--- config.mk ---
export PLATFORM = asap7
export DESIGN_NAME = data_buffer
export DESIGN_NICKNAME = d
export VERILOG_FILES = /design/src/rtl/data_buffer.sv
export SDC_FILE = /design/constraint.sdc
export NUM_CORES = 1
export LEC_CHECK = 0
export BUFFER_PORTS_ARGS = -buffer_cell BUFx4_ASAP7_75t_R
export CAP_MARGIN = 20
export CORE_ASPECT_RATIO = 1.2
export CORE_MARGIN = 2
export CORE_UTILIZATION = 50
export CORNER = BC
export CTS_CLUSTER_DIAMETER = 25
export DETAILED_ROUTE_END_ITERATION = 10
export PLACE_DENSITY_LB_ADDON = 0.3
export RECOVER_POWER = 25
export SLEW_MARGIN = 15
export SYNTH_ARGS = -nofsm -noshare
export SYNTH_HDL_FRONTEND = slang
export SYNTH_SLANG_ARGS = --single-unit
--- constraint.sdc ---
# times in ps, capacitances in fF
create_clock -name clk -period 440 [get_ports clk]
set_input_delay 66 -clock clk [delete_from_list [all_inputs] [get_ports clk]]
set_output_delay 66 -clock clk [all_outputs]
set_load 10 [all_outputs]
--- src/rtl/data_buffer.sv ---
// data_buffer: shared byte FIFO between the USB receiver, the USB transmitter
// and the AHB-lite slave. First-word fall-through head shared by both readers;
// occupancy is derived from the pointer difference.
// DEPTH must be a power of two so the address bits wrap naturally.
module data_buffer #(
  parameter int unsigned DEPTH = 64
) (
  input  logic                     clk,
  input  logic                     n_rst,
  input  logic                     clear,
  input  logic                     flush,
  input  logic                     store_rx_packet_data,
  input  logic [7:0]               rx_packet_data,
  input  logic                     store_tx_data,
  input  logic [7:0]               tx_data,
  input  logic                     get_rx_data,
  output logic [7:0]               rx_data,
  input  logic                     get_tx_packet_data,
  output logic [7:0]               tx_packet_data,
  output logic [$clog2(DEPTH):0]   buffer_occupancy
);

  localparam int unsigned AW = $clog2(DEPTH);
  localparam int unsigned PW = AW + 1;

  logic [7:0]    mem [DEPTH];
  logic [PW-1:0] wptr_q, wptr_d;
  logic [PW-1:0] rptr_q, rptr_d;
  logic [PW-1:0] occ;
  logic          full, empty;
  logic          wr_req, rd_req, wr_en, rd_en, reset_ptrs;
  logic [7:0]    wr_data;
  logic [7:0]    head;

  // Occupancy and full/empty from the pointers registered at cycle start.
  always_comb begin
    occ   = wptr_q - rptr_q;
    full  = (occ == PW'(DEPTH));
    empty = (occ == '0);
  end

  // Request arbitration: the receiver's write wins over the AHB write, and
  // either read strobe pops the single shared head entry once.
  always_comb begin
    wr_req     = store_rx_packet_data | store_tx_data;
    wr_data    = store_rx_packet_data ? rx_packet_data : tx_data;
    rd_req     = get_rx_data | get_tx_packet_data;
    reset_ptrs = flush | clear;
    // flush/clear discards any same-cycle write or pop.
    wr_en      = wr_req & ~full & ~reset_ptrs;
    rd_en      = rd_req & ~empty & ~reset_ptrs;
  end

  // Next-state pointers.
  always_comb begin
    wptr_d = wptr_q;
    rptr_d = rptr_q;
    if (reset_ptrs) begin
      wptr_d = '0;
      rptr_d = '0;
    end else begin
      if (wr_en) wptr_d = wptr_q + PW'(1);
      if (rd_en) rptr_d = rptr_q + PW'(1);
    end
  end

  // Pointer registers with asynchronous reset.
  always_ff @(posedge clk or negedge n_rst) begin
    if (!n_rst) begin
      wptr_q <= '0;
      rptr_q <= '0;
    end else begin
      wptr_q <= wptr_d;
      rptr_q <= rptr_d;
    end
  end

  // Storage array; contents are intentionally left unreset and uncleared.
  always_ff @(posedge clk) begin
    if (wr_en) mem[wptr_q[AW-1:0]] <= wr_data;
  end

  // Fall-through head, forced to zero when empty.
  always_comb begin
    head = 8'h00;
    if (!empty) head = mem[rptr_q[AW-1:0]];
  end

  // Outputs depend only on registers and the array.
  always_comb begin
    rx_data          = head;
    tx_packet_data   = head;
    buffer_occupancy = occ;
  end

endmodule
==> key figures, run 1 <==
Outcome
  – Outcome: complete, but fails checks
  – Failing checks: setup timing

Clocking
  – Total clock sinks: 526
  – CTS tree: done
  – Worst skew pair latency: 79 ps
  – Longest Clk Path Bufs: 3
  – H-tree depth: 1
  – Total CTS buffers: 27
  – Clock slew at reported path FFs: 15 ps
  – Root buffer cell: BUFx8

Die
  – Die H: 34.99 microns
  – Die ar.: 1043 sq um
  – Initial Utilization: 0.5047
  – Die width: 29.82 microns
  – Rows: 114
  – I/O pin count: 47
  – Placeable Area: 792.8 sq um

Layout
  – Synthesis-to-finish area growth: 3.054%
  – Share of cells above drive strength 1: 0.1984
  – Layout Nets: 3062
  – N_diodes: 0

STA
  – RSZ-0062 raised after global routing: true
  – Fin crit period: 469.5 ps
  – Period utilization: 1.067
  – Setup TNS: -397.9 ps
  – Final hold slack: 17.83 ps
  – Max Clk Rate: 2130 MHz
  – Final hold vios: 0
  – Clk_skew: 11.62 ps
  – Slew Viols, Final: 0
  – Max_slew headroom: 0.3502
  – Setup ws final: -29.51 ps
  – Setup Viol. Count Final: 16
  – Slew at the pin closest to its max-slew limit: 207.9 ps

Global route
  – Number of global-route vias before repair: 25.35k
  – M3 layer usage reported by global route: 0.2421
  – GR Util M2: 0.2368
  – Largest net degree at the start of global routing: 115
  – Grt ovf: 0
  – First-pass GRT wire length: 14520 microns
  – M4 usage: 0.02020
  – GRT Max-Usage Layer: M3
  – All-Layer GR Usage: 0.1079

Critical path
  – Worst reg2reg path startpoint: rptr_q[0]$_DFFE_PN0P_
  – Critical Path Source: rptr_q[0]$_DFFE_PN0P_
  – Crit start category: flop
  – R2R Path End: mem[8][4]$_DFFE_PP_
  – FF-to-FF setup slack: 24 ps
  – Worst Path Max Fanout: 114
  – Reg2reg path depth: 13
  – CP required: 374 ps
  – Crit end category: output pin
  – WS Path Type: flop to output pin
  – Worst EP arrival: 404 ps

Yosys
  – Fraction of registers with async set or reset after synthesis: 0.02662
  – Synth top area cells: DFFHQNx1, AOI21x1, AND3x1
  – Synthesized cell area: 400.1 sq um
  – Cells after Synth: 3168
  – Yosys top cell area share: 0.3731
  – #FFs+latches synth: 526
  – Synth Flop Type: DFFHQNx1
  – Seq/Total Area, Yosys: 0.3864
  – Synth area leader: DFFHQNx1
  – Post-Syn Area per Cell: 0.1263 sq um
  – Yosys cell types: 40
  – YS warnings: 1

Detailed routing
  – Residual DRC: 0
  – WL/cell: 2.939 microns
  – Routed WL: 9820 microns
  – Iter 0 DRT Violations: 880
  – Via count: 28.58k
  – Drt pass-1 iters: 4
  – Vias per cell: 8.554
  – Antenna viol nets, final: 0

Pwr
  – VDD IR-drop max: 4.959 mV
  – Leak pwr: 306.1 nW
  – Pwr dens: 9791 nW/um^2

Job
  – Max Cap Viol: 0

Placement
  – Port bufs: 46
  – Final weighted congestion in routability-driven placement: 0.5994
  – Dpl hpwl: 6524 microns

Min path
  – Worst hold path type: primary input to asynchronous set/reset pin
kinds of logic (layout without fill, tap and decap cells):
group	Yosys count	count (layout)	share of synthesized area
flip-flops	526	526	0.3864
adder cells (fa/ha/maj)	3	3	0.001166
other	1	14	0.0001093
buffers and inverters	572	445	0.08975
XOR/XNOR	10	10	0.004045
AND/OR/NAND/NOR	1146	1146	0.2581
AO/OA/AOI/OAI	910	911	0.2605
per-layer routing:
| metal | wire [microns] | up-vias |
|---|---|---|
| M1 | - | 10653 |
| M2 | 3365 | 15982 |
| M3 | 5253 | 1793 |
| M4 | 962 | 149 |
| M5 | 228 | 2 |
| M6 | 10 | 0 |
| M7 | 0 | - |
registers in the layout (all words and copies together), names as in the netlist:
name	count
mem	512
rptr_q	7
wptr_q	7
worst max path at each step:
stage	to	slack, ps	depth (start not counted)
global route	rx_data[6]	-13	11
CTS	tx_packet_data[6]	-1	11
floorplan	tx_packet_data[0]	5	15
finish	tx_packet_data[1]	-30	9
detailed placement	mem[29][6]$_DFFE_PP_	46	10
global placement	mem[29][0]$_DFFE_PP_	47	10
timing repair:
item	4_1_cts	5_1_grt
endpoints found under the setup margin	16	16
cloned	7	2
resized for setup	48	39
pin swaps	3	14
setup buffers	2	12
hold buffers	3	0
endpoints found under the hold margin	14	0
power breakdown:
part	internal, mW	leakage [nW]	switching, mW
logic	0.326	231	0.569
registers	1.83	65.2	0.0293
clock network	0.639	10.2	0.644
total	2.80	306	1.24
layout by cell type, fill, tap and decap left out, drive strengths merged:
master | netlist | layout
AND4 | 14 | 14
AND3 | 558 | 558
OR4 | 23 | 23
XOR2 | 2 | 2
XNOR2 | 8 | 8
INV | 260 | 268
DFFHQN | 512 | 512
OA31 | 2 | 2
OAI21 | 22 | 22
NOR2 | 48 | 48
DFFASRHQN | 14 | 14
BUF | 312 | 177
OR3 | 148 | 148
AO221 | 3 | 3
AO211 | 1 | 1
OR2 | 10 | 10
AOI211 | 1 | 1
NAND3 | 1 | 1
OA21 | 71 | 71
AOI221 | 1 | 1
NAND2 | 289 | 289
AND2 | 43 | 43
OA211 | 240 | 240
AOI21 | 516 | 516
AO22 | 1 | 1
AOI22 | 1 | 1
AO21 | 51 | 52
TIEHI | 1 | 14
OR5 | 10 | 10
MAJ | 2 | 2
FA | 1 | 1
AND5 | 2 | 2
layout make-up:
type | count | area (sq um)
tie cells | 14 | 0.6124
flip-flops and latches | 526 | 154.6
clock inverters | 8 | 0.6853
well taps | 286 | 8.340
multi-input cells | 2070 | 209.9
fillers | 3945 | 380.5
repair buffers | 138 | 16.75
inverters | 260 | 11.50
clock buffers | 39 | 9.914
Yosys cell counts, drive strengths merged, types with 3 or more instances:
master     count
AND2          43
OR3          148
DFFHQN       512
AO221          3
AO21          51
AND4          14
OAI21         22
XNOR2          8
OR4           23
BUF          312
AOI21        516
OR2           10
NAND2        289
AND3         558
OA21          71
OR5           10
INV          260
DFFASRHQN     14
NOR2          48
OA211        240
critical path, cell delays in order (launching register included):
cell and delay [ps]:
DFFASRHQNx1 49, BUFx10 25, BUFx12f 20, OA211x2 47
OR3x1 20, OA211x2 27, OR3x1 23, AND3x1 18
OA21x2 22, BUFx6f 17
stage by stage:
| step | setup slack, ps | utilization | std cells | instance area (sq um) | power [mW] |
|---|---|---|---|---|---|
| floorplan | 4.527 | - | 3181 | 401.4 | 2.673 |
| global placement | 47.18 | 0.5007 | 3268 | 397.0 | 2.743 |
| detailed placement | 46.26 | 0.5007 | 3268 | 397.0 | 2.749 |
| CTS | -1.136 | 0.5172 | 3327 | 410.0 | 3.995 |
| global route | -13.10 | 0.5201 | 3341 | 412.3 | 4.108 |
| finish | -29.51 | 0.5201 | 3341 | 412.3 | 4.037 |
No activity file was read; power rests on OpenSTA's default activity.
==> inputs of run 2 (changes only) <==
--- a/config.mk
+++ b/config.mk
@@ -5,7 +5,7 @@
 export SDC_FILE = /design/constraint.sdc
 export NUM_CORES = 1
 export LEC_CHECK = 0
-export BUFFER_PORTS_ARGS = -buffer_cell BUFx4_ASAP7_75t_R
+export BUFFER_PORTS_ARGS = -buffer_cell BUFx3_ASAP7_75t_R
 export CAP_MARGIN = 20
 export CORE_ASPECT_RATIO = 1.2
 export CORE_MARGIN = 2
==> key figures, run 2 (synthesis results as in run 1) <==
Placement
  – Placed cells: 3277 (+0.28%)
  – Dpl hpwl: 6643 microns (+1.8%)
  – Port bufs: 46 (unchanged)
  – Dpl cell area: 396.4 sq um (-0.15%)
  – Final weighted congestion in routability-driven placement: 0.6173 (+3.0%)

Layout
  – Fin area: 412.4 sq um (about the same)
  – Reg area: 154.6 sq um (unchanged)
  – Most frequent cells in the layout: AND3x1, AOI21x1, DFFHQNx1, NAND2x1, INVx1
  – N_diodes: 0 (unchanged)
  – Non-Filler Instances: 3344 (+0.090%)
  – Leading cell type in the layout, fill and taps excluded: AND3x1
  – Share of cells above drive strength 1: 0.1988 (+0.0004594)
  – Max reg flops: 512 (unchanged)
  – Fillers: 3953 (+0.20%)
  – Synthesis-to-finish area growth: 3.065% (about the same)
  – Layout Nets: 3063 (+0.033%)
  – Multi-input gate area: 209.9 sq um (about the same)

STA
  – Slew at the pin closest to its max-slew limit: 186.6 ps (-21.37 ps)
  – Max Clk Rate: 2199 MHz (+3.3%)
  – RSZ-0062 raised after global routing: true
  – Setup TNS: -98.30 ps (+299.6 ps)
  – Period utilization: 1.033 (-0.03376)
  – Clk_skew: 12.41 ps (+0.7877 ps)
  – Setup Viol. Count Final: 16 (unchanged)
  – Setup ws final: -14.65 ps (+14.85 ps)
  – Max_slew headroom: 0.4170 (+0.06678)
  – Final hold vios: 0 (unchanged)
  – Fin crit period: 454.7 ps (-14.85 ps)
  – Slew Viols, Final: 0 (unchanged)

Critical path
  – WS Path Type: flop to output pin
  – CP max stage delay: 47 ps (-3 ps)
  – Crit start category: flop
  – Worst EP arrival: 389 ps (-15 ps)
  – CP required: 374 ps (about the same)
  – Crit end category: output pin
  – Critical Path, Cell by Cell: BUFx6f -> BUFx3 -> BUFx12f -> AND2x4 -> AO21x1 -> OA21x2 -> OAI21x1 -> OA211x2 -> OR3x1 -> AND3x1 -> OA21x2 -> BUFx6f
  – Worst Path Max Fanout: 66 (-42%)
  – CP max-delay cell: DFFASRHQNx1
  – FF-to-FF setup slack: 13 ps (-11 ps)

Detailed routing
  – Routed WL: 9806 microns (-0.14%)
  – Antenna viol nets, final: 0 (unchanged)
  – WL/cell: 2.932 microns (-0.23%)
  – Iter 0 DRT Violations: 720 (-18%)
  – Vias per cell: 8.589 (+0.41%)
  – Drt pass-1 iters: 6 (+2)
  – Residual DRC: 0 (unchanged)
  – Via count: 28.72k (+0.50%)

Clocking
  – Total CTS buffers: 26 (-3.7%)
  – Total clock sinks: 526 (unchanged)
  – Longest Clk Path Bufs: 3 (unchanged)
  – CTS tree: done
  – Clock slew at reported path FFs: 15 ps (about the same)
  – Worst skew pair latency: 80 ps (about the same)
  – Root buffer cell: BUFx8
  – H-tree depth: 1 (unchanged)

Pwr
  – Design Power: 4.138 mW (+2.5%)
  – Leak pwr: 305.0 nW (-0.37%)
  – VDD IR-drop max: 5.298 mV (+6.8%)
  – Pwr dens: 10030 nW/um^2 (+2.5%)

Global route
  – Grt ovf: 0 (unchanged)
  – First-pass GRT wire length: 14550 microns (+0.21%)
  – All-Layer GR Usage: 0.1080 (about the same)
  – Largest net degree at the start of global routing: 82 (-29%)
  – Number of global-route vias before repair: 25.46k (+0.44%)

Die
  – Die width: 29.82 microns (unchanged)
  – I/O pin count: 47 (unchanged)
  – Rows: 114 (unchanged)
  – Placeable Area: 792.8 sq um (unchanged)
  – Die H: 34.99 microns (unchanged)
  – Initial Utilization: 0.5047 (unchanged)
  – Die ar.: 1043 sq um (unchanged)

Outcome
  – Failing checks: setup timing
  – Outcome: complete, but fails checks

Job
  – Max Cap Viol: 0 (unchanged)

Min path
  – Worst hold path type: primary input to asynchronous set/reset pin
==> run 2: report_power, final <==
part | switching, mW | total (mW) | internal [mW]
sequential | 0.0290 | 1.86 | 1.83
combinational | 0.568 | 0.879 | 0.312
clock | 0.653 | 1.40 | 0.747
total | 1.25 | 4.14 | 2.89
==> run 2: cell type report <==
class / count / area share
inverter: 260 / 0.02793
tap: 286 / 0.02022
sequential: 526 / 0.3749
clock buffer: 42 / 0.02793
tie: 14 / 0.001485
timing repair inverter: 1 / 0.0001414
multi-input combinational: 2070 / 0.5090
clock inverter: 6 / 0.001273
timing repair buffer: 139 / 0.03709
==> run 2: critical path: cells and delay by family (launching register included) <==
| kind | cells | cell delay, ps |
|---|---|---|
| flip-flops | 1 | 47 |
| AO/OA/AOI/OAI | 5 | 85 |
| buffers and inverters | 4 | 70 |
| AND/OR/NAND/NOR | 3 | 71 |
==> run 2: path summary, 6_finish.rpt <==
kind                                             from               endpoint  depth (start not counted)
worst max-delay path            rptr_q[0]$_DFFE_PN0P_             rx_data[6]                         12
max in group asynchronous                       n_rst  wptr_q[5]$_DFFE_PN0P_                          4
worst min register to register   mem[34][2]$_DFFE_PP_   mem[34][2]$_DFFE_PP_                          1
min in group clk                                flush  wptr_q[2]$_DFFE_PN0P_                          3
worst min-delay path                            n_rst  wptr_q[0]$_DFFE_PN0P_                          3
worst max register to register  rptr_q[0]$_DFFE_PN0P_    mem[7][1]$_DFFE_PP_                         14
==> run 2: timing repair <==
action,in CTS,in global routing
resized for setup,18,58
gates cloned,2,1
setup buffers,5,8
setup endpoints to repair,16,16
pin swaps,3,40
endpoints found under the hold margin,14,0
hold buffers,3,0
==> run 2: through the flow <==
step	utilization	setup WS, ps	hold slack, ps
2_1_floorplan	-	4.527	34.02
3_3_place_gp	0.5000	50.58	34.89
3_5_place_dp	0.5000	43.95	35.08
4_1_cts	0.5168	1.557	3.654
5_1_grt	0.5201	-21.99	3.322
6_report	0.5201	-14.65	7.448
==> run 2: layer usage <==
metal,GRT usage,wire length [microns],share of wire
M7,0,0,0
M6,0,6,0.00061
M5,0.02268,304,0.031
M4,0.01731,979,0.10
M3,0.2418,5207,0.53
M2,0.2375,3309,0.34
==> inputs of run 3 (changes only) <==
--- a/config.mk
+++ b/config.mk
@@ -9,8 +9,9 @@
 export CAP_MARGIN = 20
 export CORE_ASPECT_RATIO = 1.2
 export CORE_MARGIN = 2
-export CORE_UTILIZATION = 50
+export CORE_UTILIZATION = 54
 export CORNER = BC
+export CTS_BUF_LIST = BUFx8_ASAP7_75t_R
 export CTS_CLUSTER_DIAMETER = 25
 export DETAILED_ROUTE_END_ITERATION = 10
 export PLACE_DENSITY_LB_ADDON = 0.3
==> key figures, run 3 (synthesis results as in run 1) <==
Die
  – I/O pin count: 47 (unchanged)
  – Die ar.: 975.6 sq um (-6.5%)
  – Initial Utilization: 0.5485 (+0.04385)
  – Die H: 33.82 microns (-3.3%)
  – Rows: 109 (-4.4%)
  – Die width: 28.85 microns (-3.3%)
  – Placeable Area: 729.5 sq um (-8.0%)

Min path
  – Worst hold path type: primary input to asynchronous set/reset pin

Placement
  – Port bufs: 46 (unchanged)
  – Final weighted congestion in routability-driven placement: 0.6055 (-1.9%)
  – Dpl hpwl: 6407 microns (-3.6%)

Critical path
  – R2R Path End: mem[16][5]$_DFFE_PP_
  – Crit start category: flop
  – Worst EP arrival: 379 ps (-10 ps)
  – Crit end category: output pin
  – Worst Path Max Fanout: 5 (-92%)
  – WS Path Type: flop to output pin
  – CP required: 374 ps (about the same)
  – Reg2reg path depth: 12 (-2)
  – Worst reg2reg path startpoint: rptr_q[0]$_DFFE_PN0P_
  – FF-to-FF setup slack: 6 ps (-7 ps)

STA
  – Clk_skew: 5.323 ps (-7.083 ps)
  – Slew Viols, Final: 0 (unchanged)
  – Period utilization: 1.012 (-0.02160)
  – Fin crit period: 445.1 ps (-9.505 ps)
  – Max_slew headroom: 0.4445 (+0.02748)
  – RSZ-0062 raised after global routing: true
  – Final hold slack: 13.38 ps (+5.934 ps)
  – Setup ws final: -5.148 ps (+9.505 ps)
  – Final hold vios: 0 (unchanged)
  – Slew at the pin closest to its max-slew limit: 177.8 ps (-8.793 ps)
  – Setup TNS: -40.96 ps (+57.33 ps)
  – Max Clk Rate: 2246 MHz (+2.1%)
  – Setup Viol. Count Final: 12 (-4)

Detailed routing
  – Drt pass-1 iters: 4 (-2)
  – Via count: 29.08k (+1.2%)
  – Antenna viol nets, final: 0 (unchanged)
  – WL/cell: 2.918 microns (-0.48%)
  – Iter 0 DRT Violations: 806 (+12%)
  – Residual DRC: 0 (unchanged)
  – Vias per cell: 8.674 (+0.99%)
  – Routed WL: 9782 microns (-0.24%)

Layout
  – Share of cells above drive strength 1: 0.2144 (+0.01560)
  – N_diodes: 0 (unchanged)
  – Layout Nets: 3112 (+1.6%)
  – Max reg flops: 512 (unchanged)
  – Most frequent cells in the layout: AND3x1, AOI21x1, DFFHQNx1, INVx1, NAND2x1
  – Leading cell type in the layout, fill and taps excluded: AND3x1
  – Core Util, Final: 0.5718 (+0.05165)
  – Synthesis-to-finish area growth: 4.241%

Global route
  – First-pass GRT wire length: 14350 microns (-1.3%)
  – Number of global-route vias before repair: 25.67k (+0.83%)
  – Largest net degree at the start of global routing: 81 (-1.2%)
  – Grt ovf: 0 (unchanged)
  – All-Layer GR Usage: 0.1140 (+0.005955)

Clocking
  – Longest Clk Path Bufs: 3 (unchanged)
  – CTS tree: done
  – Worst skew pair latency: 70 ps (-10 ps)
  – Root buffer cell: BUFx8
  – Total clock sinks: 526 (unchanged)
  – H-tree depth: 2 (+1)
  – Clock slew at reported path FFs: 12 ps (-3 ps)
  – Total CTS buffers: 58 (+120%)

Job
  – Max Cap Viol: 0 (unchanged)

Pwr
  – VDD IR-drop max: 3.929 mV (-26%)
  – Pwr dens: 10190 nW/um^2 (+1.6%)
  – Leak pwr: 312.3 nW (+2.4%)
  – Design Power: 4.252 mW (+2.8%)

Outcome
  – Failing checks: setup timing
  – Outcome: complete, but fails checks
run 3: changes by cell type in the layout (fill, tap and decap cells not counted), sizes merged:
cell  delta
BUF     +55
INV     +21
run 3: area by class of cell:
type	instances	area [sq um]
well taps	218	6.357
inverters	260	11.47
tie cells	14	0.6124
clock inverters	28	1.400
clock buffers	79	13.82
multi-input cells	2070	210.3
fillers	3654	312.4
flip-flops and latches	526	154.6
repair buffers	157	18.49
run 3: how the worst max path moves through the flow:
stage | from | to | slack, ps | cells past startpoint
detailed placement | rptr_q[0]$_DFFE_PN0P_ | mem[10][0]$_DFFE_PP_ | 40 | 11
global placement | rptr_q[0]$_DFFE_PN0P_ | mem[8][1]$_DFFE_PP_ | 41 | 11
finish | rptr_q[0]$_DFFE_PN0P_ | rx_data[0] | -5 | 11
CTS | rptr_q[1]$_DFFE_PN0P_ | tx_packet_data[1] | 0.01 | 10
global route | rptr_q[0]$_DFFE_PN0P_ | rx_data[0] | -13 | 11
floorplan | rptr_q[0]$_DFFE_PN0P_ | tx_packet_data[0] | 5 | 15
run 3: worst max-delay path: stages, from the launching register on:
cell,delay (ps)
DFFASRHQNx1,57
INVx2,15
NAND2x1,10
FAx1,24
INVx1,15
MAJx2,23
OA211x2,24
OR5x1,33
OR4x1,36
AO21x2,27
OA21x2,21
BUFx6f,19
run 3: repair_timing:
item / in CTS / in global routing
resized for setup: 23 / 77
hold buffers: 1 / 0
pin swaps: 2 / 25
setup buffers: 2 / 19
endpoints found under the hold margin: 14 / 0
cloned: 0 / 11
setup endpoints to repair: 16 / 29
run 3: layer usage:
metal / wire length (microns) / global-route usage
M7: 0 / 0
M6: 12 / 0
M5: 310 / 0.02503
M4: 1135 / 0.02293
M3: 5148 / 0.2495
M2: 3175 / 0.2523
run 3: power breakdown:
part           total [mW]  leakage (nW)  switching, mW  internal, mW
Clock                1.48          12.7          0.660         0.822
Combinational       0.903           234          0.568         0.335
Sequential           1.87          65.2         0.0297          1.84
run 3: stage by stage:
step                      instance area (sq um)  worst slack (ps)  cells
final                                     417.1            -5.148   3352
after global routing                      417.1            -13.30   3352
after CTS                                 411.2           0.01302   3323
after detailed placement                  395.1             40.09   3213
after global placement                    395.1             40.63   3213
after floorplan                           401.4             4.527   3181
